===== config.mk =====
export PLATFORM = asap7
export DESIGN_NAME = rls_core
export DESIGN_NICKNAME = d
export VERILOG_FILES = /design/src/rtl/rls_core.sv
export SDC_FILE = /design/constraint.sdc
export NUM_CORES = 2
export LEC_CHECK = 0
export BUFFER_PORTS_ARGS = -buffer_cell BUFx2_ASAP7_75t_R
export CAP_MARGIN = 20
export CORE_MARGIN = 1
export CORE_UTILIZATION = 30
export CORNER = BC
export CTS_BUF_LIST = BUFx8_ASAP7_75t_R
export CTS_CLUSTER_SIZE = 30
export DETAILED_ROUTE_END_ITERATION = 10
export GPL_TIMING_DRIVEN = 0
export PLACE_DENSITY = 0.52
export SYNTH_ARGS = -nofsm -noshare
export SYNTH_HDL_FRONTEND = slang
export SYNTH_SLANG_ARGS = --single-unit
export TNS_END_PERCENT = 5

===== constraint.sdc =====
# times in ps, capacitances in fF
create_clock -name clk -period 3180 [get_ports clk]
set_input_delay 159 -clock clk [delete_from_list [all_inputs] [get_ports clk]]
set_output_delay 159 -clock clk [all_outputs]
set_load 5 [all_outputs]

===== src/rtl/rls_core.sv =====
// RLS inner-product engine: serially loaded weight/regressor vectors, one shared
// multiplier, saturated registered result with a one-cycle valid strobe.
module rls_core #(
  parameter int W    = 32,
  parameter int N    = 4,
  parameter int FRAC = 16
) (
  input  logic         clk,
  input  logic         reset,
  input  logic [W-1:0] y,
  input  logic         load,
  input  logic         seleccion,
  input  logic         shift,
  input  logic         en1,
  output logic [W-1:0] s,
  output logic         x
);

  // Accumulator keeps every bit of a full-scale product plus headroom for up to 256 taps.
  localparam int AW = 2*W - FRAC + 8;
  localparam int IW = (N > 1) ? $clog2(N) : 1;

  typedef enum logic [1:0] {ST_IDLE, ST_MAC, ST_DONE} state_t;

  state_t               r_state, w_state_next;
  logic [W-1:0]         r_w   [N];
  logic [W-1:0]         r_phi [N];
  logic [W-1:0]         w_w_in   [N];
  logic [W-1:0]         w_phi_in [N];
  logic signed [AW-1:0] r_acc;
  logic [IW-1:0]        r_idx;
  logic [W-1:0]         r_s;
  logic                 r_x;

  logic                 w_idle, w_last, w_load_w, w_shift_phi;
  logic [W-1:0]         w_wsel, w_phisel;
  logic [2*W-1:0]       w_prod;
  logic signed [2*W-1:0] w_prod_shr;
  logic signed [AW-1:0] w_p, w_sum;
  logic                 w_in_range;
  logic [W-1:0]         w_sat;

  assign w_idle      = (r_state == ST_IDLE);
  assign w_last      = (r_idx == IW'(N-1));
  assign w_load_w    = w_idle && load && !seleccion;
  assign w_shift_phi = w_idle && ((load && seleccion) || shift);

  // Tap 0 takes the new sample, every other tap takes its lower neighbour.
  for (genvar gi = 0; gi < N; gi++) begin : g_tap
    if (gi == 0) begin : g_head
      assign w_w_in[gi]   = y;
      assign w_phi_in[gi] = y;
    end else begin : g_body
      assign w_w_in[gi]   = r_w[gi-1];
      assign w_phi_in[gi] = r_phi[gi-1];
    end

    always_ff @(posedge clk) begin
      if (reset) begin
        r_w[gi]   <= '0;
        r_phi[gi] <= '0;
      end else begin
        if (w_load_w)    r_w[gi]   <= w_w_in[gi];
        if (w_shift_phi) r_phi[gi] <= w_phi_in[gi];
      end
    end
  end

  assign w_wsel     = r_w[r_idx];
  assign w_phisel   = r_phi[r_idx];
  assign w_prod     = {{W{w_wsel[W-1]}}, w_wsel} * {{W{w_phisel[W-1]}}, w_phisel};
  assign w_prod_shr = $signed(w_prod) >>> FRAC;
  assign w_p        = AW'(w_prod_shr);
  assign w_sum      = r_acc + w_p;

  // In range when every bit above the result sign bit agrees with it.
  assign w_in_range = (&w_sum[AW-1:W-1]) || !(|w_sum[AW-1:W-1]);
  assign w_sat      = w_in_range ? w_sum[W-1:0]
                    : (w_sum[AW-1] ? {1'b1, {(W-1){1'b0}}} : {1'b0, {(W-1){1'b1}}});

  always_comb begin
    w_state_next = r_state;
    case (r_state)
      ST_IDLE: if (en1) w_state_next = ST_MAC;
      ST_MAC:  if (w_last) w_state_next = ST_DONE;
      ST_DONE: w_state_next = ST_IDLE;
      default: w_state_next = ST_IDLE;
    endcase
  end

  always_ff @(posedge clk) begin
    if (reset) r_state <= ST_IDLE;
    else       r_state <= w_state_next;
  end

  always_ff @(posedge clk) begin
    if (reset) begin
      r_acc <= '0;
      r_idx <= '0;
      r_s   <= '0;
      r_x   <= 1'b0;
    end else begin
      r_x <= (r_state == ST_MAC) && w_last;
      if (w_idle && en1) begin
        r_acc <= '0;
        r_idx <= '0;
      end else if (r_state == ST_MAC) begin
        r_acc <= w_sum;
        r_idx <= r_idx + IW'(1);
        if (w_last) r_s <= w_sat;
      end
    end
  end

  assign s = r_s;
  assign x = r_x;

endmodule


==> summary.md <==
| Metric | Value |
|---|---|
| Final setup vio count | `0` |
| Clock power frac | `8.3%` |
| Async SR Flop Fraction | `0%` |
| Post-layout util | `31.3%` |
| Delay-heaviest family, CP | `buffers and inverters` |
| Tcrit/Tclk final | `between 40 and 50%` |
| Via density | `~7.8` |
| Final hold viol count | `0` |
| Switching pwr | `0.866 mW` |
| Buffer depth of the longest clock path | `3` |
| Worst Tran Pin Value | `between 150 and 200 ps` |
| Crit path kind | `reg2reg` |
| Peak Freq | `around 630 MHz` |
| Most frequent cells in the layout | `INVx1, FAx1, AND2x2` |
| Post-Route Skew | `~9.5 ps` |
| Average cell area after synthesis | `0.111 um2` |
| Worst Path Buf+Inv | `20` |
| Reg clk slew, reported paths | `20 ps` |
| Die area | `about 3000 um2` |
| Non-filler cells in the finished layout | `roughly 8500` |
| TritonRoute pass-1 iters | `6` |
| Cell Pwr Density | `1920 nW/um2` |
| Core area | `2860 um2` |
| Gpl congestion | `0.659` |
| Post-DP Area | `884 um2` |
| Share of cells above drive strength 1 | `~33%` |
| Primary FF master, synth | `DFFHQNx1` |
| Critical Path AT | `1646 ps` |
| Global route total overflow | `0` |
| Pint | `~0.85 mW` |
| CTS Buf Count | `41` |
| Synthesized instance count | `7764` |
| H-tree lvl count | `2` |
| Standard-cell rows | `198` |
| P&R area growth vs syn | `3.85%` |
| Crit path setup slack, layout | `1593 ps` |
| Slew Viols, Final | `0` |
| Max-slew headroom | `40.7%` |
| Leak Pwr | `664 nW` |
| #FFs+latches synth | `351` |
| Post-route minimum period | `approximately 1600 ps` |
| Seq/Total Area, Yosys | `11.9%` |
| Pre-CTS WS | `1622 ps` |
| Combinational Power Share | `80.5%` |
| Top cells by area, synth | `FAx1, DFFHQNx1, INVx1` |
| Status | `completed` |
| Setup crit start kind | `flop` |
| Crit-path slowest cell | `FAx1` |
| First-pass GRT wire length | `39800 um` |
| CP most frequent cell | `BUFx2` |
| Synth area leader | `FAx1` |
| DR DRC count | `0` |
| Placed Instances | `8431` |
| Die span in y | `roughly 56 um` |
| Final Cell Area | `895 um2` |
| Setup_tns | `0 ps` |
| Post-DP HPWL | `23600 um` |
| Ant. Diodes | `0` |
| Yosys warns | `1` |
| RSZ-0062 raised after global routing | `no` |
| Worst path max stage delay | `121 ps` |
| Count of input and output buffers | `roughly 70` |
| Later-pin clock latency in the skew report | `75 ps` |
| Number of global-route vias before repair | `60400` |
| Clock root cell | `BUFx8` |
| Final ANT Viol Nets | `0` |
| Post-Synthesis Net Count | `8820` |
| DR WL/cell | `between 3 and 4 um` |
| Post-CTS Repair Setup Buffers | `0` |
| Seq pwr share | `between 10% and 20%` |
| Sw frac | `50.5%` |
| Final net count | `around 8900` |
| Chip Width | `approximately 56 um` |
| Req. time, crit path | `3238 ps` |
| Hold Crit Class | `reg2reg` |
| MaxCap Viol Count | `0` |
| Initial Utilization | `a little under a third` |
| Clock Sinks | `approximately 350` |
| Yosys cell types | `53` |
| WHS | `between 20 and 30 ps` |
| Gr usage total | `between 10% and 20%` |
| Ports | `roughly 70` |
| Number of DRC markers in iteration 0 | `1562` |
| Commonest non-fill, non-tap cell in the layout | `INVx1` |
| Yosys top cell area share | `between 20 and 25%` |
| Peak supply drop | `between 1 and 1.5 mV` |
| Crit end category | `flop` |
| Cell Area, Synth | `around 860 um2` |
| CTS Hold Bufs | `0` |
| Final WL | `28100 um` |
| CTS tree | `done` |
| Largest net degree at the start of global routing | `17` |
| Vias post-DR | `66100` |
| CP max FO | `10` |
| Overall power | `about 1.7 mW` |
| Post-cts resize count | `0` |
power by group through the flow:
| stage | combinational [mW] | sequential (mW) | clock, mW |
|---|---|---|---|
| floorplan | 1.19 | 0.196 | 0 |
| global placement | 1.37 | 0.198 | 0 |
| detailed placement | 1.37 | 0.198 | 0 |
| CTS | 1.38 | 0.193 | 0.143 |
| global route | 1.43 | 0.193 | 0.150 |
| finish | 1.38 | 0.193 | 0.142 |
final timing paths:
check	startpoint	endpoint	slack [ps]	cells after the start
min reg2reg	r_w[0][27]	r_w[1][27]	27	1
min	r_w[0][27]	r_w[1][27]	27	1
max	flop	s[12]	1593	50
max reg2reg	flop	s[12]	1593	50
cells by family after synthesis:
group	synth area share [%]
AO/OA/AOI/OAI	17.5
XOR/XNOR	8.61
adder cells (fa/ha/maj)	26.3
buffers and inverters	13.9
flip-flops	11.9
AND/OR/NAND/NOR	21.8
final cells by class:
type | count | area (um2)
fill | 14000 | 1970
multi-input combinational | 4989 | 639
sequential | 351 | 102
inverter | 2006 | 87.9
buffer | 418 | 31.9
tap | 596 | 17.4
clock buffer | 50 | 8.75
timing repair buffer | 71 | 5.55
clock inverter | 21 | 1.50
flip-flops by register name (all words and copies together), names as in the netlist, named ones only:
signal / count
r_phi: 128
r_w: 128
r_acc: 56
s: 32
r_idx: 2
r_state: 2
x: 1
routing by layer:
metal	wire length, um	vias up	share of wire, %	global-route usage [%]
M7	17	-	0.060	0.0569
M6	28	4	0.10	0.0632
M5	807	18	2.9	1.93
M4	3500	427	12	3.82
M3	13900	4571	50	22.4
M2	9840	39300	35	24.0
M1	-	21700	-	-
synthesized netlist by cell type, types with 5 or more instances:
cell type	instances
OAI21x1	73
AOI21x1	58
FAx1	1018
BUFx6f	5
AND4x1	46
OR5x1	15
DFFHQNx1	351
AO21x1	410
NOR2x1	219
INVx1	2003
BUFx3	8
AO221x1	19
AO31x2	14
AOI22x1	8
AND2x2	834
OR4x1	45
XNOR2x2	321
NAND2x1	567
AO32x1	12
OA211x2	297
OA31x2	8
OR2x2	112
AND3x1	133
BUFx2	399
OR3x1	70
MAJx2	144
NAND3x1	17
BUFx12f	5
AOI211x1	52
XOR2x2	137
OAI22x1	100
OA21x2	108
OA22x2	8
AOI221x1	9
NOR3x1	12
AO22x1	43
AND5x1	20
AO211x2	41
No activity file was read; power rests on OpenSTA's default activity.
